This design was run with modified .lib files in place of the original ASAP7 PDK's. Gate delays, capacitances and power were changed (see the excerpt below), so these are not the results of the original ASAP7. The PDK's .lef, .gds and wire RC files are unchanged.

==> src/rtl/dmem_port_arbiter_pkg.sv <==
// ============================================================================
// Module      : dmem_arb_pkg
// Description : Shared types and constants for the data-memory port arbiter.
// Revision    : 1.0 - initial release
// ============================================================================
`default_nettype none

package dmem_arb_pkg;

    typedef enum logic [0:0] {
        ST_IDLE = 1'b0,
        ST_BUSY = 1'b1
    } state_t;

    localparam int PORT_MEM = 0;
    localparam int PORT_DBG = 1;

    // Wait counter is never narrower than one bit, even for WAIT_CYCLES == 0.
    function automatic int cnt_width(input int wait_cycles);
        return (wait_cycles > 0) ? $clog2(wait_cycles + 1) : 1;
    endfunction

endpackage : dmem_arb_pkg

`default_nettype wire

==> src/rtl/dmem_port_arbiter_if.sv <==
// ============================================================================
// Module      : dmem_port_arbiter_if
// Description : Requester and memory-side signal bundle for the arbiter.
// Revision    : 1.0 - initial release
// ============================================================================
`default_nettype none

interface dmem_port_arbiter_if #(
    parameter int ADDR_W = 8,
    parameter int DATA_W = 8
);
    logic              req0,   req1;
    logic              we0,    we1;
    logic [ADDR_W-1:0] addr0,  addr1;
    logic [DATA_W-1:0] wdata0, wdata1;
    logic              gnt0,   gnt1;
    logic              done0,  done1;
    logic [DATA_W-1:0] rdata0, rdata1;
    logic [ADDR_W-1:0] mem_addr;
    logic              mem_we;
    logic [DATA_W-1:0] mem_wdata;
    logic [DATA_W-1:0] mem_rdata;
    logic              busy;

    modport slave (
        input  req0, req1, we0, we1, addr0, addr1, wdata0, wdata1, mem_rdata,
        output gnt0, gnt1, done0, done1, rdata0, rdata1,
               mem_addr, mem_we, mem_wdata, busy
    );

    modport master (
        output req0, req1, we0, we1, addr0, addr1, wdata0, wdata1, mem_rdata,
        input  gnt0, gnt1, done0, done1, rdata0, rdata1,
               mem_addr, mem_we, mem_wdata, busy
    );
endinterface : dmem_port_arbiter_if

`default_nettype wire

==> src/rtl/dmem_port_arbiter_rr_arb2.sv <==
// ============================================================================
// Module      : rr_arb2
// Description : Combinational two-way picker; round-robin by default,
//               fixed priority (port 0 wins) when DMEM_ARB_FIXED_PRI_EN.
// Revision    : 1.0 - initial release
// ============================================================================
`default_nettype none

module rr_arb2
    import dmem_arb_pkg::*;
(
    input  wire logic [1:0] i_req,
    input  wire logic       i_ptr,
    output logic      [1:0] o_gnt,
    output logic            o_ptr_nxt
);

`ifdef DMEM_ARB_FIXED_PRI_EN
    logic w_unused_ptr;
    assign w_unused_ptr = i_ptr;

    always_comb begin
        o_gnt = 2'b00;
        if (i_req[PORT_MEM])
            o_gnt[PORT_MEM] = 1'b1;
        else if (i_req[PORT_DBG])
            o_gnt[PORT_DBG] = 1'b1;
    end
`else
    always_comb begin
        o_gnt = 2'b00;
        if (i_req == 2'b11)
            o_gnt[i_ptr] = 1'b1;
        else
            o_gnt = i_req;
    end
`endif

    // After a grant the pointer favours the port that just lost out.
    always_comb begin
        o_ptr_nxt = i_ptr;
        if (|o_gnt)
            o_ptr_nxt = o_gnt[PORT_MEM];
    end

endmodule : rr_arb2

`default_nettype wire

==> src/rtl/dmem_port_arbiter.sv <==
// ============================================================================
// Module      : dmem_port_arbiter
// Description : Two-port arbiter/sequencer in front of a single-port data
//               memory. Option macro: DMEM_ARB_FIXED_PRI_EN (fixed priority).
// Revision    : 1.0 - initial release
// ============================================================================
`default_nettype none

module dmem_port_arbiter
    import dmem_arb_pkg::*;
#(
    parameter int ADDR_W      = 8,
    parameter int DATA_W      = 8,
    parameter int WAIT_CYCLES = 1
) (
    input  wire logic            clk,
    input  wire logic            rst_n,
    dmem_port_arbiter_if.slave   bus
);

    localparam int CNT_W = cnt_width(WAIT_CYCLES);

    state_t            r_state, w_state_nxt;
    logic [CNT_W-1:0]  r_cnt,   w_cnt_nxt;
    logic              r_port;
    logic              r_we;
    logic [ADDR_W-1:0] r_addr;
    logic [DATA_W-1:0] r_wdata;
    logic              r_done0, r_done1;
    logic [DATA_W-1:0] r_rdata0, r_rdata1;

    logic [1:0]        w_req, w_pick, w_grant;
    logic              w_ptr, w_ptr_nxt, w_last;

    assign w_req  = {bus.req1, bus.req0};
    assign w_last = (r_state == ST_BUSY) && (r_cnt == '0);

`ifdef DMEM_ARB_FIXED_PRI_EN
    logic w_unused_ptr_nxt;
    assign w_ptr            = 1'b0;
    assign w_unused_ptr_nxt = w_ptr_nxt;
`else
    logic r_ptr;
    assign w_ptr = r_ptr;

    always_ff @(posedge clk or negedge rst_n) begin
        if (!rst_n)
            r_ptr <= 1'b0;
        else if (|w_grant)
            r_ptr <= w_ptr_nxt;
    end
`endif

    rr_arb2 u_pick (
        .i_req     (w_req),
        .i_ptr     (w_ptr),
        .o_gnt     (w_pick),
        .o_ptr_nxt (w_ptr_nxt)
    );

    always_ff @(posedge clk or negedge rst_n) begin
        if (!rst_n) begin
            r_state <= ST_IDLE;
            r_cnt   <= '0;
        end else begin
            r_state <= w_state_nxt;
            r_cnt   <= w_cnt_nxt;
        end
    end

    always_comb begin
        w_state_nxt = r_state;
        w_cnt_nxt   = r_cnt;
        w_grant     = 2'b00;
        case (r_state)
            ST_IDLE: begin
                if (|w_req) begin
                    w_grant     = w_pick;
                    w_state_nxt = ST_BUSY;
                    w_cnt_nxt   = CNT_W'(WAIT_CYCLES);
                end
            end
            ST_BUSY: begin
                if (r_cnt == '0)
                    w_state_nxt = ST_IDLE;
                else
                    w_cnt_nxt = r_cnt - 1'b1;
            end
            default: w_state_nxt = ST_IDLE;
        endcase
    end

    always_ff @(posedge clk or negedge rst_n) begin
        if (!rst_n) begin
            r_port   <= 1'b0;
            r_we     <= 1'b0;
            r_addr   <= '0;
            r_wdata  <= '0;
            r_done0  <= 1'b0;
            r_done1  <= 1'b0;
            r_rdata0 <= '0;
            r_rdata1 <= '0;
        end else begin
            r_done0 <= 1'b0;
            r_done1 <= 1'b0;
            if (|w_grant) begin
                r_port  <= w_grant[PORT_DBG];
                r_we    <= w_grant[PORT_DBG] ? bus.we1    : bus.we0;
                r_addr  <= w_grant[PORT_DBG] ? bus.addr1  : bus.addr0;
                r_wdata <= w_grant[PORT_DBG] ? bus.wdata1 : bus.wdata0;
            end
            // Completion: writes leave the port's read data untouched.
            if (w_last) begin
                if (r_port) begin
                    r_done1 <= 1'b1;
                    if (!r_we)
                        r_rdata1 <= bus.mem_rdata;
                end else begin
                    r_done0 <= 1'b1;
                    if (!r_we)
                        r_rdata0 <= bus.mem_rdata;
                end
            end
        end
    end

    // Grants are suppressed while reset is held so every output reads 0.
    assign bus.gnt0      = w_grant[PORT_MEM] & rst_n;
    assign bus.gnt1      = w_grant[PORT_DBG] & rst_n;
    assign bus.done0     = r_done0;
    assign bus.done1     = r_done1;
    assign bus.rdata0    = r_rdata0;
    assign bus.rdata1    = r_rdata1;
    assign bus.busy      = (r_state == ST_BUSY);
    assign bus.mem_addr  = (r_state == ST_BUSY) ? r_addr  : '0;
    assign bus.mem_wdata = (r_state == ST_BUSY) ? r_wdata : '0;
    assign bus.mem_we    = w_last & r_we;

endmodule : dmem_port_arbiter

`default_nettype wire

==> src/flat_wrapper.sv <==
// flat-port wrapper written by rule: the top's interface ports become plain ports
module dmem_port_arbiter_flat import dmem_arb_pkg::*;
#(
    parameter int ADDR_W      = 8,
    parameter int DATA_W      = 8,
    parameter int WAIT_CYCLES = 1
)
  (clk, rst_n, bus_req0, bus_req1, bus_we0, bus_we1, bus_addr0, bus_addr1, bus_wdata0, bus_wdata1, bus_mem_rdata, bus_gnt0, bus_gnt1, bus_done0, bus_done1, bus_rdata0, bus_rdata1, bus_mem_addr, bus_mem_we, bus_mem_wdata, bus_busy);
  dmem_port_arbiter_if #(.ADDR_W(ADDR_W), .DATA_W(DATA_W)) bus_i ();
  input  wire logic clk;
  input  wire logic rst_n;
  input wire logic [$bits(bus_i.req0)-1:0] bus_req0;
  input wire logic [$bits(bus_i.req1)-1:0] bus_req1;
  input wire logic [$bits(bus_i.we0)-1:0] bus_we0;
  input wire logic [$bits(bus_i.we1)-1:0] bus_we1;
  input wire logic [$bits(bus_i.addr0)-1:0] bus_addr0;
  input wire logic [$bits(bus_i.addr1)-1:0] bus_addr1;
  input wire logic [$bits(bus_i.wdata0)-1:0] bus_wdata0;
  input wire logic [$bits(bus_i.wdata1)-1:0] bus_wdata1;
  input wire logic [$bits(bus_i.mem_rdata)-1:0] bus_mem_rdata;
  output wire logic [$bits(bus_i.gnt0)-1:0] bus_gnt0;
  output wire logic [$bits(bus_i.gnt1)-1:0] bus_gnt1;
  output wire logic [$bits(bus_i.done0)-1:0] bus_done0;
  output wire logic [$bits(bus_i.done1)-1:0] bus_done1;
  output wire logic [$bits(bus_i.rdata0)-1:0] bus_rdata0;
  output wire logic [$bits(bus_i.rdata1)-1:0] bus_rdata1;
  output wire logic [$bits(bus_i.mem_addr)-1:0] bus_mem_addr;
  output wire logic [$bits(bus_i.mem_we)-1:0] bus_mem_we;
  output wire logic [$bits(bus_i.mem_wdata)-1:0] bus_mem_wdata;
  output wire logic [$bits(bus_i.busy)-1:0] bus_busy;
  assign bus_i.req0 = bus_req0;
  assign bus_i.req1 = bus_req1;
  assign bus_i.we0 = bus_we0;
  assign bus_i.we1 = bus_we1;
  assign bus_i.addr0 = bus_addr0;
  assign bus_i.addr1 = bus_addr1;
  assign bus_i.wdata0 = bus_wdata0;
  assign bus_i.wdata1 = bus_wdata1;
  assign bus_i.mem_rdata = bus_mem_rdata;
  assign bus_gnt0 = bus_i.gnt0;
  assign bus_gnt1 = bus_i.gnt1;
  assign bus_done0 = bus_i.done0;
  assign bus_done1 = bus_i.done1;
  assign bus_rdata0 = bus_i.rdata0;
  assign bus_rdata1 = bus_i.rdata1;
  assign bus_mem_addr = bus_i.mem_addr;
  assign bus_mem_we = bus_i.mem_we;
  assign bus_mem_wdata = bus_i.mem_wdata;
  assign bus_busy = bus_i.busy;
  dmem_port_arbiter #(.ADDR_W(ADDR_W), .DATA_W(DATA_W), .WAIT_CYCLES(WAIT_CYCLES)) u_core (.clk(clk), .rst_n(rst_n), .bus(bus_i));
endmodule
==> config.mk <==
export PLATFORM = asap7
export DESIGN_NAME = dmem_port_arbiter_flat
export DESIGN_NICKNAME = d
export VERILOG_FILES = /design/src/rtl/dmem_port_arbiter_pkg.sv /design/src/rtl/dmem_port_arbiter_if.sv /design/src/rtl/dmem_port_arbiter_rr_arb2.sv /design/src/rtl/dmem_port_arbiter.sv /design/src/flat_wrapper.sv
export SDC_FILE = /design/constraint.sdc
export NUM_CORES = 1
export LEC_CHECK = 0
export BC_NLDM_LIB_FILES = /design/modified/asap7sc7p5t_AO_RVT_FF_nldm_211120.lib /design/modified/asap7sc7p5t_INVBUF_RVT_FF_nldm_220122.lib /design/modified/asap7sc7p5t_OA_RVT_FF_nldm_211120.lib /design/modified/asap7sc7p5t_SIMPLE_RVT_FF_nldm_211120.lib /design/modified/asap7sc7p5t_SEQ_RVT_FF_nldm_220123.lib
export BUFFER_PORTS_ARGS = -buffer_cell BUFx2_ASAP7_75t_R
export CORE_MARGIN = 2
export CORE_UTILIZATION = 45
export CORNER = BC
export CTS_BUF_LIST = BUFx8_ASAP7_75t_R
export DETAILED_ROUTE_END_ITERATION = 8
export GPL_ROUTABILITY_DRIVEN = 0
export PLACE_DENSITY = 0.75
export SETUP_SLACK_MARGIN = 5.0
export SYNTH_ARGS = -nofsm -noshare
export SYNTH_HDL_FRONTEND = slang
export SYNTH_SLANG_ARGS = --single-unit
==> constraint.sdc <==
# times in ps, capacitances in fF
create_clock -name clk -period 340 [get_ports clk]
set_input_delay 51 -clock clk [delete_from_list [all_inputs] [get_ports clk]]
set_output_delay 51 -clock clk [all_outputs]
set_load 1 [all_outputs]
==> asap7_excerpts/config.mk <==
# Excerpt of asap7/config.mk
# A value set with ?= is a default, which the design's own settings replace.
export DONT_USE_CELLS          = *x1p*_ASAP7* *xp*_ASAP7*
export DONT_USE_CELLS          += SDF* ICG*
export IO_PLACER_H             ?= M4
export IO_PLACER_V             ?= M5
export MIN_ROUTING_LAYER       ?= M2
export MIN_CLK_ROUTING_LAYER   ?= M4
export MAX_ROUTING_LAYER       ?= M7
==> asap7_excerpts/tech.lef <==
# Excerpt of asap7/lef/asap7_tech_1x_201209.lef
LAYER M1
  TYPE ROUTING ;
  DIRECTION VERTICAL ;
  PITCH 0.036 ;
  WIDTH 0.018 ;
END M1
LAYER M2
  TYPE ROUTING ;
  DIRECTION HORIZONTAL ;
  WIDTH 0.018 ;
  PITCH 0.045 0.036 ;
END M2
LAYER M3
  TYPE ROUTING ;
  DIRECTION VERTICAL ;
  PITCH 0.036 ;
  WIDTH 0.018 ;
END M3
LAYER M4
  TYPE ROUTING ;
  DIRECTION HORIZONTAL ;
  PITCH 0.048 ;
  WIDTH 0.024 ;
END M4
LAYER M5
  TYPE ROUTING ;
  DIRECTION VERTICAL ;
  PITCH 0.048 ;
  WIDTH 0.024 ;
END M5
LAYER M6
  TYPE ROUTING ;
  DIRECTION HORIZONTAL ;
  PITCH 0.064 ;
  WIDTH 0.032 ;
END M6
LAYER M7
  TYPE ROUTING ;
  DIRECTION VERTICAL ;
  PITCH 0.064 ;
  WIDTH 0.032 ;
  TYPE ROUTING ;
  DIRECTION VERTICAL ;
END M7
# Excerpt of asap7/lef/asap7sc7p5t_28_R_1x_220121a.lef
SITE asap7sc7p5t
  CLASS CORE ;
  SIZE 0.054 BY 0.270 ;
END asap7sc7p5t
==> asap7_excerpts/setRC.tcl <==
# Excerpt of asap7/setRC.tcl
# Resistance in kohm and capacitance in fF, per um of wire. Final timing uses extracted values instead.
set_layer_rc -layer M2 -resistance 4.62311E-02 -capacitance 1.84542E-01
set_layer_rc -layer M3 -resistance 3.63251E-02 -capacitance 1.53955E-01
set_layer_rc -layer M4 -resistance 2.03083E-02 -capacitance 1.89434E-01
set_layer_rc -layer M5 -resistance 1.93005E-02 -capacitance 1.71593E-01
set_layer_rc -layer M6 -resistance 1.18619E-02 -capacitance 1.76146E-01
set_layer_rc -layer M7 -resistance 1.25311E-02 -capacitance 1.47030E-01
set_wire_rc -signal -resistance 3.23151E-02 -capacitance 1.73323E-01
set_wire_rc -clock -resistance 5.13971E-02 -capacitance 1.44549E-01
==> asap7_excerpts/modified/cells.lib <==
/* modified .lib: these are not the original PDK's values */
/* Excerpt of the modified library that the flow read. It holds, for a selection of cell families,
   the type with the most instances after synthesis of the first run. It also covers part of the
   worst setup path after synthesis of the first run. Delay tables are given for some arcs of that
   path, cut to the rows and columns near its slews and loads. The other tables are samples, cut to
   their first index points. All files have the units and conditions of the first. Everything else
   is left out. */
/* /design/modified/asap7sc7p5t_AO_RVT_FF_nldm_211120.lib (modified) */
library (asap7sc7p5t_AO_RVT_FF_nldm_211120) {
  delay_model : table_lookup;
  capacitive_load_unit (1,ff);
  leakage_power_unit : "1pW";
  time_unit : "1ps";
  voltage_unit : "1V";
  nom_voltage : 0.77;
  lu_table_template (delay_template_7x7_x1) {
    variable_1 : input_net_transition;
    variable_2 : total_output_net_capacitance;
  }
  cell (AO21x2_ASAP7_75t_R) {
    area : 0.10206;
    leakage_power () {
      value : 169.811;
    }
    pin (Y) {
      direction : output;
      function : "(A1 * A2) + (B)";
      timing () {
        related_pin : "A1";
        timing_sense : positive_unate;
        timing_type : combinational;
        cell_rise (delay_template_7x7_x1) {
          index_1 ("5, 10");
          index_2 ("1.44, 2.88, 5.76");
          values ( \
            "17.0781, 19.9636, 24.9349", \
            "18.1343, 21.0192, 25.984" \
          );
        }
      }
    }
    pin (A1) {
      direction : input;
      capacitance : 0.693991;
      rise_capacitance : 0.693991;
      fall_capacitance : 0.686456;
    }
    pin (A2) {
      direction : input;
      capacitance : 0.711825;
      rise_capacitance : 0.71174;
      fall_capacitance : 0.711825;
    }
    pin (B) {
      direction : input;
      capacitance : 0.712108;
      rise_capacitance : 0.70405;
      fall_capacitance : 0.712108;
    }
  }
}
/* /design/modified/asap7sc7p5t_INVBUF_RVT_FF_nldm_220122.lib (modified) */
library (asap7sc7p5t_INVBUF_RVT_FF_nldm_211120) {
  lu_table_template (delay_template_7x7_x1) {
    variable_1 : input_net_transition;
    variable_2 : total_output_net_capacitance;
  }
  cell (BUFx3_ASAP7_75t_R) {
    area : 0.08748;
    pin (Y) {
      direction : output;
      function : "A";
      timing () {
        related_pin : "A";
        timing_sense : positive_unate;
        timing_type : combinational;
        cell_rise (delay_template_7x7_x1) {
          index_1 ("5, 10, 20, 40");
          index_2 ("5.76, 11.52");
          values ( \
            "16.6536, 22.1277", \
            "18.1943, 23.6606", \
            "21.0062, 26.4283", \
            "24.7823, 30.2994" \
          );
        }
      }
    }
    pin (A) {
      direction : input;
      capacitance : 0.769799;
      rise_capacitance : 0.769636;
      fall_capacitance : 0.769799;
    }
  }
  cell (BUFx6f_ASAP7_75t_R) {
    area : 0.1458;
    leakage_power () {
      value : 623.623;
    }
    pin (Y) {
      direction : output;
      function : "A";
    }
    pin (A) {
      direction : input;
      capacitance : 1.47981;
      rise_capacitance : 1.47981;
      fall_capacitance : 1.47588;
    }
  }
  cell (INVx1_ASAP7_75t_R) {
    area : 0.04374;
    leakage_power () {
      value : 74.0388;
    }
    pin (Y) {
      direction : output;
      function : "!A";
      timing () {
        related_pin : "A";
        timing_sense : negative_unate;
        timing_type : combinational;
        cell_rise (delay_template_7x7_x1) {
          index_1 ("5, 10");
          index_2 ("0.72, 1.44");
          values ( \
            "3.34624, 4.6186", \
            "4.2985, 5.70207" \
          );
        }
      }
    }
    pin (A) {
      direction : input;
      capacitance : 0.642693;
      rise_capacitance : 0.642657;
      fall_capacitance : 0.642693;
    }
  }
}
/* /design/modified/asap7sc7p5t_OA_RVT_FF_nldm_211120.lib (modified) */
library (asap7sc7p5t_OA_RVT_FF_nldm_211120) {
  lu_table_template (delay_template_7x7_x1) {
    variable_1 : input_net_transition;
    variable_2 : total_output_net_capacitance;
  }
  power_lut_template (power_template_7x7_x1) {
    variable_1 : input_transition_time;
    variable_2 : total_output_net_capacitance;
  }
  cell (OA211x2_ASAP7_75t_R) {
    area : 0.11664;
    leakage_power () {
      value : 230.727;
    }
    pin (Y) {
      direction : output;
      function : "(A1 * B * C) + (A2 * B * C)";
      timing () {
        related_pin : "A1";
        timing_sense : positive_unate;
        timing_type : combinational;
        cell_rise (delay_template_7x7_x1) {
          index_1 ("5, 10");
          index_2 ("1.44, 2.88, 5.76");
          values ( \
            "12.9705, 14.9031, 18.0951", \
            "13.9217, 15.7902, 18.9975" \
          );
        }
      }
      internal_power () {
        related_pin : "C";
        when : "(!A1 * A2 * B)";
        rise_power (power_template_7x7_x1) {
          index_1 ("5, 10");
          index_2 ("1.44, 2.88, 5.76");
          values ( \
            "0.39425, 0.404556, 0.420419", \
            "0.390594, 0.400551, 0.416551" \
          );
        }
      }
    }
    pin (A1) {
      direction : input;
      capacitance : 0.665634;
      rise_capacitance : 0.660066;
      fall_capacitance : 0.665634;
    }
    pin (A2) {
      direction : input;
      capacitance : 0.701615;
      rise_capacitance : 0.701182;
      fall_capacitance : 0.701615;
    }
    pin (B) {
      direction : input;
      capacitance : 0.537531;
      rise_capacitance : 0.537531;
      fall_capacitance : 0.529258;
    }
    pin (C) {
      direction : input;
      capacitance : 0.550131;
      rise_capacitance : 0.550131;
      fall_capacitance : 0.540145;
    }
  }
}
/* /design/modified/asap7sc7p5t_SIMPLE_RVT_FF_nldm_211120.lib (modified) */
library (asap7sc7p5t_SIMPLE_RVT_FF_nldm_250407) {
  lu_table_template (delay_template_7x7) {
    variable_1 : input_net_transition;
    variable_2 : total_output_net_capacitance;
  }
  power_lut_template (power_template_7x7) {
    variable_1 : input_transition_time;
    variable_2 : total_output_net_capacitance;
  }
  cell (AND2x2_ASAP7_75t_R) {
    area : 0.08748;
    pin (Y) {
      direction : output;
      function : "(A * B)";
      timing () {
        related_pin : "B";
        timing_sense : positive_unate;
        timing_type : combinational;
        cell_rise (delay_template_7x7) {
          index_1 ("5, 10, 20");
          index_2 ("1.44, 2.88, 5.76");
          values ( \
            "15.2802, 17.9172, 22.4512", \
            "16.8078, 19.4333, 23.9814", \
            "19.6077, 22.2319, 26.8015" \
          );
        }
      }
    }
    pin (A) {
      direction : input;
      capacitance : 0.718219;
      rise_capacitance : 0.718219;
      fall_capacitance : 0.70388;
    }
    pin (B) {
      direction : input;
      capacitance : 0.732804;
      rise_capacitance : 0.731697;
      fall_capacitance : 0.732804;
    }
  }
  cell (AND2x4_ASAP7_75t_R) {
    area : 0.1458;
    pin (Y) {
      direction : output;
      function : "(A * B)";
      timing () {
        related_pin : "A";
        timing_sense : positive_unate;
        timing_type : combinational;
        cell_fall (delay_template_7x7) {
          index_1 ("20, 40");
          index_2 ("5.76, 11.52");
          values ( \
            "22.5787, 26.5927", \
            "28.0528, 32.1504" \
          );
        }
      }
    }
    pin (A) {
      direction : input;
      capacitance : 1.43293;
      rise_capacitance : 1.43293;
      fall_capacitance : 1.40421;
    }
    pin (B) {
      direction : input;
      capacitance : 1.38087;
      rise_capacitance : 1.37842;
      fall_capacitance : 1.38087;
    }
  }
  cell (AND5x1_ASAP7_75t_R) {
    area : 0.11664;
    cell_leakage_power : 80.7929;
    leakage_power () {
      value : 80.7929;
    }
    pin (Y) {
      direction : output;
      function : "(A * B * C * D * E)";
    }
    pin (A) {
      direction : input;
      capacitance : 0.718542;
      rise_capacitance : 0.716171;
      fall_capacitance : 0.718542;
    }
    pin (B) {
      direction : input;
      capacitance : 0.66172;
      rise_capacitance : 0.66172;
      fall_capacitance : 0.648853;
    }
    pin (C) {
      direction : input;
      capacitance : 0.659925;
      rise_capacitance : 0.659925;
      fall_capacitance : 0.645912;
    }
    pin (D) {
      direction : input;
      capacitance : 0.659516;
      rise_capacitance : 0.659516;
      fall_capacitance : 0.644735;
    }
    pin (E) {
      direction : input;
      capacitance : 0.711714;
      rise_capacitance : 0.711714;
      fall_capacitance : 0.695829;
    }
  }
  cell (NAND2x1_ASAP7_75t_R) {
    area : 0.08748;
    cell_leakage_power : 158.459;
    leakage_power () {
      value : 158.459;
    }
    pin (Y) {
      direction : output;
      function : "(!A) + (!B)";
      timing () {
        related_pin : "A";
        timing_sense : negative_unate;
        timing_type : combinational;
        cell_rise (delay_template_7x7) {
          index_1 ("5, 10");
          index_2 ("0.72, 1.44");
          values ( \
            "5.50601, 6.92761", \
            "6.66973, 8.09982" \
          );
        }
      }
    }
    pin (A) {
      direction : input;
      capacitance : 1.24083;
      rise_capacitance : 1.24083;
      fall_capacitance : 1.20211;
    }
    pin (B) {
      direction : input;
      capacitance : 1.24263;
      rise_capacitance : 1.24078;
      fall_capacitance : 1.24263;
    }
  }
  cell (NOR2x1_ASAP7_75t_R) {
    area : 0.08748;
    cell_leakage_power : 78.9014;
    leakage_power () {
      value : 78.9014;
    }
    pin (Y) {
      direction : output;
      function : "(!A * !B)";
      timing () {
        related_pin : "B";
        timing_sense : negative_unate;
        timing_type : combinational;
        cell_rise (delay_template_7x7) {
          index_1 ("5, 10, 20, 40");
          index_2 ("0.72, 1.44");
          values ( \
            "4.83816, 6.42766", \
            "5.95411, 7.63838", \
            "7.38619, 9.64103", \
            "9.30479, 12.2357" \
          );
        }
      }
    }
    pin (A) {
      direction : input;
      capacitance : 1.45985;
      rise_capacitance : 1.41069;
      fall_capacitance : 1.45985;
    }
    pin (B) {
      direction : input;
      capacitance : 1.47961;
      rise_capacitance : 1.47961;
      fall_capacitance : 1.47699;
    }
  }
  cell (OR3x1_ASAP7_75t_R) {
    area : 0.08748;
    cell_leakage_power : 129.596;
    leakage_power () {
      value : 129.596;
    }
    pin (Y) {
      direction : output;
      function : "(A) + (B) + (C)";
      timing () {
        related_pin : "A";
        timing_sense : positive_unate;
        timing_type : combinational;
        cell_rise (delay_template_7x7) {
          index_1 ("5, 10");
          index_2 ("0.72, 1.44, 2.88");
          values ( \
            "8.88712, 10.7388, 14.2096", \
            "10.1391, 11.9931, 15.4705" \
          );
        }
      }
      internal_power () {
        related_pin : "C";
        rise_power (power_template_7x7) {
          index_1 ("5, 10");
          index_2 ("0.72, 1.44");
          values ( \
            "0.464819, 0.48003", \
            "0.453247, 0.465343" \
          );
        }
      }
    }
    pin (A) {
      direction : input;
      capacitance : 0.601399;
      rise_capacitance : 0.601399;
      fall_capacitance : 0.60027;
    }
    pin (B) {
      direction : input;
      capacitance : 0.564132;
      rise_capacitance : 0.553343;
      fall_capacitance : 0.564132;
    }
    pin (C) {
      direction : input;
      capacitance : 0.594567;
      rise_capacitance : 0.58251;
      fall_capacitance : 0.594567;
    }
  }
  cell (TIEHIx1_ASAP7_75t_R) {
    area : 0.04374;
    cell_leakage_power : 1.30592;
    leakage_power () {
      value : 1.30592;
    }
    pin (H) {
      direction : output;
      function : "1";
    }
  }
}
/* /design/modified/asap7sc7p5t_SEQ_RVT_FF_nldm_220123.lib (modified) */
library (asap7sc7p5t_SEQ_RVT_FF_nldm_220123) {
  lu_table_template (delay_template_7x7) {
    variable_1 : input_net_transition;
    variable_2 : total_output_net_capacitance;
  }
  power_lut_template (passive_power_template_7x1) {
    variable_1 : input_transition_time;
  }
  cell (DFFASRHQNx1_ASAP7_75t_R) {
    area : 0.37908;
    leakage_power () {
      value : 255.499;
    }
    pin (QN) {
      direction : output;
      function : "IQN";
      timing () {
        related_pin : "CLK";
        timing_sense : non_unate;
        timing_type : rising_edge;
        cell_fall (delay_template_7x7) {
          index_1 ("5, 10");
          index_2 ("2.88, 5.76");
          values ( \
            "45.3539, 54.6982", \
            "46.8457, 56.1872" \
          );
        }
      }
    }
    pin (CLK) {
      direction : input;
      capacitance : 0.548436;
      rise_capacitance : 0.548436;
      fall_capacitance : 0.548224;
      internal_power () {
        when : "(!D * !RESETN * !SETN * !QN)";
        rise_power (passive_power_template_7x1) {
          index_1 ("5, 10, 20");
          values ( \
            "0.48168, 0.47471, 0.46796" \
          );
        }
      }
    }
    pin (D) {
      direction : input;
      capacitance : 0.679538;
      rise_capacitance : 0.679538;
      fall_capacitance : 0.676357;
    }
    pin (RESETN) {
      direction : input;
      capacitance : 0.875171;
      rise_capacitance : 0.875171;
      fall_capacitance : 0.87233;
    }
    pin (SETN) {
      direction : input;
      capacitance : 1.26926;
      rise_capacitance : 1.2667;
      fall_capacitance : 1.26926;
    }
    ff (IQN,IQNN) {
      clear : "!SETN";
      clocked_on : "CLK";
      next_state : "!D";
      preset : "!RESETN";
    }
  }
}
The following results are with the modified .lib, not the original.
[The excerpt's cells in the synthesized netlist of the first run]
Cells by type
  DFFASRHQNx1: count 39, area 14.784 um^2
  OR3x1: count 34, area 2.974 um^2
  INVx1: count 24, area 1.050 um^2
  OA211x2: count 17, area 1.983 um^2
  NAND2x1: count 17, area 1.487 um^2
  NOR2x1: count 17, area 1.487 um^2
  AND5x1: count 16, area 1.866 um^2
  AO21x2: count 14, area 1.429 um^2
  BUFx6f: count 7, area 1.021 um^2
  BUFx3: count 7, area 0.612 um^2
  AND2x4: count 1, area 0.146 um^2
  AND2x2: count 1, area 0.087 um^2
  TIEHIx1: count 1, area 0.044 um^2
  other types (11): count 25, area 2.770 um^2
  total: count 220, area 31.741 um^2

[Cell delays on the worst setup path before layout of the first run]
OpenSTA, ideal clock, no wires.
Launch
  kind: reg-to-output
  launch clock arrival: 0.0 ps
Arc by arc
  DFFASRHQNx1: timing arc CLK to QN, edges rise to fall, input slew 0.0 ps, fanout 3, load capacitance 3.55 fF, cell delay 46.0 ps
  AND2x4: timing arc A to Y, edges fall to fall, input slew 29.1 ps, fanout 9, load capacitance 6.41 fF, cell delay 25.5 ps
  NOR2x1: timing arc B to Y, edges fall to rise, input slew 12.5 ps, fanout 2, load capacitance 1.41 fF, cell delay 8.1 ps
  BUFx3: timing arc A to Y, edges rise to rise, input slew 10.6 ps, fanout 10, load capacitance 7.44 fF, cell delay 20.0 ps
  AND2x2: timing arc B to Y, edges rise to rise, input slew 18.5 ps, fanout 1, load capacitance 1.00 fF, cell delay 18.4 ps
End of the path
  arrival: 118.0 ps
  required time: 289.0 ps
  path slack: 171.0 ps

The following results are with the modified .lib, not the original.
==> results of run 1 <==
==> final timing paths <==
kind	startpoint	endpoint	slack (ps)	cells past startpoint
hold / removal	rst_n	u_core.r_addr[1]$_DFFE_PN0P_	17	1
setup / recovery	u_core.r_ptr$_DFFE_PN0P_	bus_gnt1	78	4
hold reg to reg	u_core.bus.rdata0[0]$_DFFE_PN0P_	u_core.bus.rdata0[0]$_DFFE_PN0P_	41	1
min in group clk	bus_addr0[4]	u_core.r_addr[4]$_DFFE_PN0P_	41	3
max in group asynchronous	rst_n	u_core.r_wdata[1]$_DFFE_PN0P_	263	2
setup reg to reg	u_core.bus.busy$_DFF_PN0_	u_core.bus.rdata0[4]$_DFFE_PN0P_	141	4
==> state kept, by name (all words and copies together), names as in the netlist <==
register	cells
u_core.bus.busy	1
u_core.r_port	1
u_core.bus.done1	1
u_core.bus.rdata0	8
u_core.bus.done0	1
u_core.r_ptr	1
u_core.r_cnt	1
u_core.r_we	1
u_core.r_wdata	8
u_core.bus.rdata1	8
u_core.r_addr	8
==> metrics by stage <==
| stage | cells | util (%) | cell area, µm² | setup slack, ps |
|---|---|---|---|---|
| after floorplan | 258 | - | 33.4 | 171 |
| after global placement | 381 | 57.6 | 38.8 | 102 |
| after detailed placement | 381 | 57.6 | 38.8 | 102 |
| after CTS | 389 | 59.5 | 40.1 | 81.1 |
| after global routing | 389 | 59.5 | 40.1 | 71.6 |
| final | 389 | 59.5 | 40.1 | 78.2 |
==> critical path, delay by kind of cell, from the launching register on <==
family	cells	cell delay, ps
and+or+nand+nor	3	101
DFF	1	51
buffers and inverters	1	14
==> routing by layer <==
| metal | vias up | track usage (%) | wire length (µm) |
|---|---|---|---|
| M3 | 203 | 11.6 | 360 |
| M7 | - | 0 | 0 |
| M2 | 1304 | 12.4 | 257 |
| M5 | 0 | 2.04 | 37 |
| M1 | 934 | - | - |
| M6 | 0 | 0 | 0 |
| M4 | 41 | 4.03 | 125 |
==> Yosys cell counts <==
cell | instances | area, µm²
OA211x2 | 17 | 1.98
BUFx3 | 7 | 0.612
AND3x1 | 4 | 0.350
INVx1 | 24 | 1.05
AOI21x1 | 4 | 0.467
OR3x1 | 34 | 2.97
AND5x1 | 16 | 1.87
AO21x1 | 1 | 0.0875
NOR2x2 | 1 | 0.146
NAND2x1 | 17 | 1.49
NOR2x1 | 17 | 1.49
AND2x2 | 1 | 0.0875
BUFx6f | 7 | 1.02
AND2x4 | 1 | 0.146
OAI21x1 | 2 | 0.233
BUFx2 | 6 | 0.437
OR4x1 | 2 | 0.204
AO21x2 | 14 | 1.43
INVx3 | 1 | 0.0729
NAND2x2 | 1 | 0.146
BUFx12f | 2 | 0.525
OA21x2 | 1 | 0.102
TIEHIx1 | 1 | 0.0437
DFFASRHQNx1 | 39 | 14.8
==> power groups by stage <==
| stage | clock network [mW] | logic, mW | registers (mW) |
|---|---|---|---|
| global route | 0.192 | 0.615 | 0.529 |
| floorplan | 0 | 0.563 | 0.491 |
| detailed placement | 0 | 0.593 | 0.529 |
| global placement | 0 | 0.590 | 0.527 |
| CTS | 0.188 | 0.595 | 0.524 |
| finish | 0.187 | 0.587 | 0.524 |
==> kinds of logic after synthesis <==
kind of cell	count (synthesis)	synth area share [%]
AOI/OAI and AO/OA	39	13.6
buffers and inverters	47	11.7
DFF	39	46.6
other	1	0.138
and+or+nand+nor	94	28.0
==> final cells by class <==
class	instances	area, µm²
Multi-Input combinational cell	133	13.2
Sequential cell	39	14.8
Timing Repair Buffer	85	6.23
Inverter	25	1.12
Tap cell	60	1.75
Clock inverter	1	0.102
Tie cell	39	1.71
Fill cell	410	27.3
Clock buffer	7	1.22
==> impl_metrics.ini, run 1 <==
[clocking]
cts_sinks = 39
clockBufferDepth = 2
cts_tree = built
cts_buffers = 5
clkTransAtPathRegs_ps = 14
post_cts_resized = 0
clk_latency_ps = 39
cts.hold.buffers_added = 0
cts_setup_buffers = 0
cts_root_buffer = BUFx8
h-tree-depth = 2

[die]
initial_utilization_pct = 47.1
num_rows = 30
die_h_um = 12.4
core-area_um2 = 67.4
die_x_um = 12.4
die_area_um2 = 154
io_pins = 84

[placed_design]
dpl.hpwl_um = 594
port_buffers = 83

[cells_and_area]
area_growth_pct = 26.4
drive_gt1_share_pct = 39.5
nNetsFinal = 374
antenna_cells = 0
final_common_cell = BUFx2
mostFrequentLayoutCells = BUFx2 (83), DFFASRHQNx1 (39), TIEHIx1 (39), OR3x1 (34), INVx1 (24)

[grt]
grt_max_degree = 39
grt_pass1_wl_mm = 1.19
grtUsageTotal_pct = 6.10
grt_pass1_vias = 2325
grt.overflow.total = 0

[detailed_routing]
ant_nets = 0
wirelength_um = 781
via_per_inst = 6.38
route.detailed.drc = 0
drtIter0Drc = 119
routedWlPerCell_um = 2.01
drt_first_pass_iters = 4
routed-via-count = 2482

[setup_path]
max_stage_delay_ps = 51
cp_slowest_cell = DFFASRHQNx1
worstPathRequired_ps = 289
arrival_ps = 211
worst-path-max-fanout = 20
endpoint_kind = primary output
start_kind = flip-flop
worstSetupPathType = reg2out
crit_chain = AND2x4 > NOR2x1 > AND2x2 > BUFx2

[sta]
slew_viol_final = 0
rsz0062_at_grt = false
timing.final.crit_share_pct = 77.0
hold_viol_final = 0
whs_ps = 17.3
worst_slew_pin_slew_ps = 123
final.min_clock_period_ps = 262
finClkSkew_ps = 2.20
tns_ps = 0
finalSetupViolations = 0
max_freq_mhz = 3820
slew_headroom_pct = 61.4

[synthesis]
syn-instance-count = 220
syn_area_per_cell_um2 = 0.144
synth_warnings = 1
synth_seq_cells = 39
syn_area_um2 = 31.7
seq_area_frac_synth_pct = 46.6
ys_types = 24

[power_and_ir_drop]
sw_frac_of_total_pct = 31.8
clkPwrFrac_pct = 14.4
power_density_mw_per_mm2 = 32400
intPower_mw = 0.885
switching_power_mw = 0.413
combPwrFrac_pct = 45.2
peakVddDrop_mv = 6.45
pwr-share-seq_pct = 40.4
fin_total_pwr_mw = 1.30
p_leak_nw = 34.9

[hold_path]
hold_path.class = in2async

[job]
maxCapViolations = 0

[status]
status = complete, no violations
No activity file was read; power rests on OpenSTA's default activity.
==> inputs of run 2 (changes only) <==
- ABC_AREA: default -> 1
- PLACE_DENSITY: 0.75 -> 0.74
- clock period: 340 -> 258 ps (I/O delays scaled with it)
The following results are with the modified .lib, not the original.
==> run 2 against run 1 <==
Net effect:
- global-route usage shrank 0.24 points
- combinational power grew 68%
- sequential cell count is the same
- clock skew grew 0.30 ps
- clock-buffer cell count shrank 2
- first-iteration DRC count shrank 76%
- design area grew 14%
- non-clock buffer count grew 2
- utilization is essentially flat
- critical path depth grew 2
- highest routed layer unchanged
==> impl_metrics.ini, run 2 <==
[detailed_routing]
wl_m4_um = 88
drtIter0Drc = 29
routed-via-count = 2495
drt-m2-wl_um = 272
route.detailed.drc = 0
wirelength_um = 777
via_per_inst = 5.44
ant_nets = 0
drt_first_pass_iters = 2
dr_wl_m3_um = 366
routedWlPerCell_um = 1.69

[clocking]
cts_setup_buffers = 0
post_cts_resized = 0
h-tree-depth = 2
cts.hold.buffers_added = 0
cts_root_buffer = BUFx8
cts_sinks = 39
clk_latency_ps = 39
cts_tree = built
clkTransAtPathRegs_ps = 14
cts_buffers = 5
clockBufferDepth = 2

[die]
die_h_um = 12.9
die_x_um = 12.9
io_pins = 84
initial_utilization_pct = 46.9
num_rows = 32
die_area_um2 = 167
core-area_um2 = 76.5

[synthesis]
synthXorXnorAreaFrac_pct = 0
synth_compound_area_share_pct = 23.3
syn_area_um2 = 35.9
synth_simple_gate_area_share_pct = 20.1
syn-instance-count = 272
seq_area_frac_synth_pct = 41.2
synth_comb_area_leader = compound AO/OA/AOI/OAI gates
synth_async_sr_flop_share_pct = 100
synth_warnings = 1
synth_top_area_share_pct = 41.2
ys_types = 20
synth_top_flop_cell = DFFASRHQNx1
synth_seq_cells = 39
synthAdderAreaFrac_pct = 0
yosysMostFrequentCell = INVx1
synthTopCellsByArea = DFFASRHQNx1 (41%), OAI21x1 (23%), INVx1 (10%)
syn_area_per_cell_um2 = 0.132
synth_common_cells = INVx1 (83), OAI21x1 (70), DFFASRHQNx1 (39)
synth_top_cell_by_area = DFFASRHQNx1

[setup_path]
r2r-start = u_core.bus.busy$_DFF_PN0_
endpoint_kind = primary output
r2r_slack_ps = 67
arrival_ps = 178
worstPathRequired_ps = 219
worstSetupPathType = reg2out
rr_worst_depth = 5
rr_endpoint = u_core.r_wdata[5]$_DFFE_PN0P_
start_kind = flip-flop
worst-path-max-fanout = 19

[cells_and_area]
antenna_cells = 0
mostFrequentLayoutCells = INVx1 (83), BUFx2 (83), OAI21x1 (70), DFFASRHQNx1 (39), TIEHIx1 (39)
utilization_pct = 59.5
nNetsFinal = 440
fill_cells = 453
drive_gt1_share_pct = 27.1
fin_area_um2 = 45.5
area_growth_pct = 26.8

[sta]
finalSetupViolations = 0
tns_ps = 0
finClkSkew_ps = 2.50
final.min_clock_period_ps = 216
slew_viol_final = 0
hold_viol_final = 0
slew_headroom_pct = 64.5
max_freq_mhz = 4620
worst_slew_pin_slew_ps = 113
rsz0062_at_grt = false
timing.final.crit_share_pct = 83.8

[job]
maxCapViolations = 0

[power_and_ir_drop]
power_density_mw_per_mm2 = 41000
fin_total_pwr_mw = 1.87
p_leak_nw = 39.8
peakVddDrop_mv = 9.56

[grt]
grt_pass1_wl_mm = 1.25
grt_max_degree = 28
grtUsageTotal_pct = 5.86
grt.overflow.total = 0
grt_pass1_vias = 2497

[placed_design]
port_buffers = 83
dpl.hpwl_um = 628
postPlaceCellArea_um2 = 44.4

[status]
status = complete, no violations

[hold_path]
hold_path.class = in2async
-- run 2: cell types whose count changed after synthesis, moves of 5 or more --
cell	delta
OA211x2	-17
NAND3x1	+18
OAI21x1	+68
AND5x1	-16
BUFx2	-5
OR3x1	-33
AO21x2	-13
INVx1	+59
BUFx3	-5
-- run 2: kinds of logic after synthesis --
family                 after synthesis
buffers and inverters               99
DFF                                 39
and+or+nand+nor                     61
other                                1
AOI/OAI and AO/OA                   72
-- run 2: worst max-delay path by stage --
stage / startpoint / to / slack (ps) / cells after the start
3_3_place_gp: u_core.bus.busy$_DFF_PN0_ / u_core.bus.busy$_DFF_PN0_ / 75 / 4
6_report: u_core.bus.busy$_DFF_PN0_ / bus_gnt1 / 42 / 6
5_1_grt: u_core.bus.busy$_DFF_PN0_ / bus_gnt1 / 34 / 6
3_5_place_dp: u_core.bus.busy$_DFF_PN0_ / u_core.bus.busy$_DFF_PN0_ / 73 / 4
4_1_cts: u_core.bus.busy$_DFF_PN0_ / bus_gnt1 / 41 / 6
2_1_floorplan: u_core.r_ptr$_DFFE_PN0P_ / bus_gnt0 / 99 / 3
-- run 2: layout make-up --
cell class                 instances  area (µm²)  share of cell area [%]
multi-input combinational        133        15.6                    34.2
sequential                        39        14.8                    32.5
timing repair buffer              87        6.40                    14.1
inverter                          89        4.05                    8.90
tap                               64        1.87                    4.10
tie                               39        1.71                    3.75
clock buffer                       5       0.875                    1.92
clock inverter                     3       0.262                   0.576
-- run 2: metal layers --
| layer | GRT usage (%) | share of wire [%] |
|---|---|---|
| M5 | 2.30 | 6.4 |
| M3 | 11.5 | 47 |
| M7 | 0 | 0 |
| M2 | 11.5 | 35 |
| M4 | 3.44 | 11 |
| M6 | 0 | 0 |
-- run 2: report_power, final --
group	switching, mW	internal [mW]
logic	0.564	0.420
clock network	0.0915	0.121
registers	0.0869	0.585
total	0.743	1.13
-- run 2: critical path, cell delays in order, from the launching register on --
cell and delay (ps):
DFFASRHQNx1 42, BUFx3 30, NAND2x1 14, INVx3 19, NAND3x1 11, INVx1 5
BUFx2 13
-- run 2: stage by stage --
stage	setup slack, ps	hold slack, ps	std cells
final	41.7	8.74	459
after CTS	40.7	9.56	459
after global placement	75.0	36.5	451
after floorplan	98.5	22.3	310
after global routing	33.8	8.34	459
after detailed placement	72.6	36.8	451
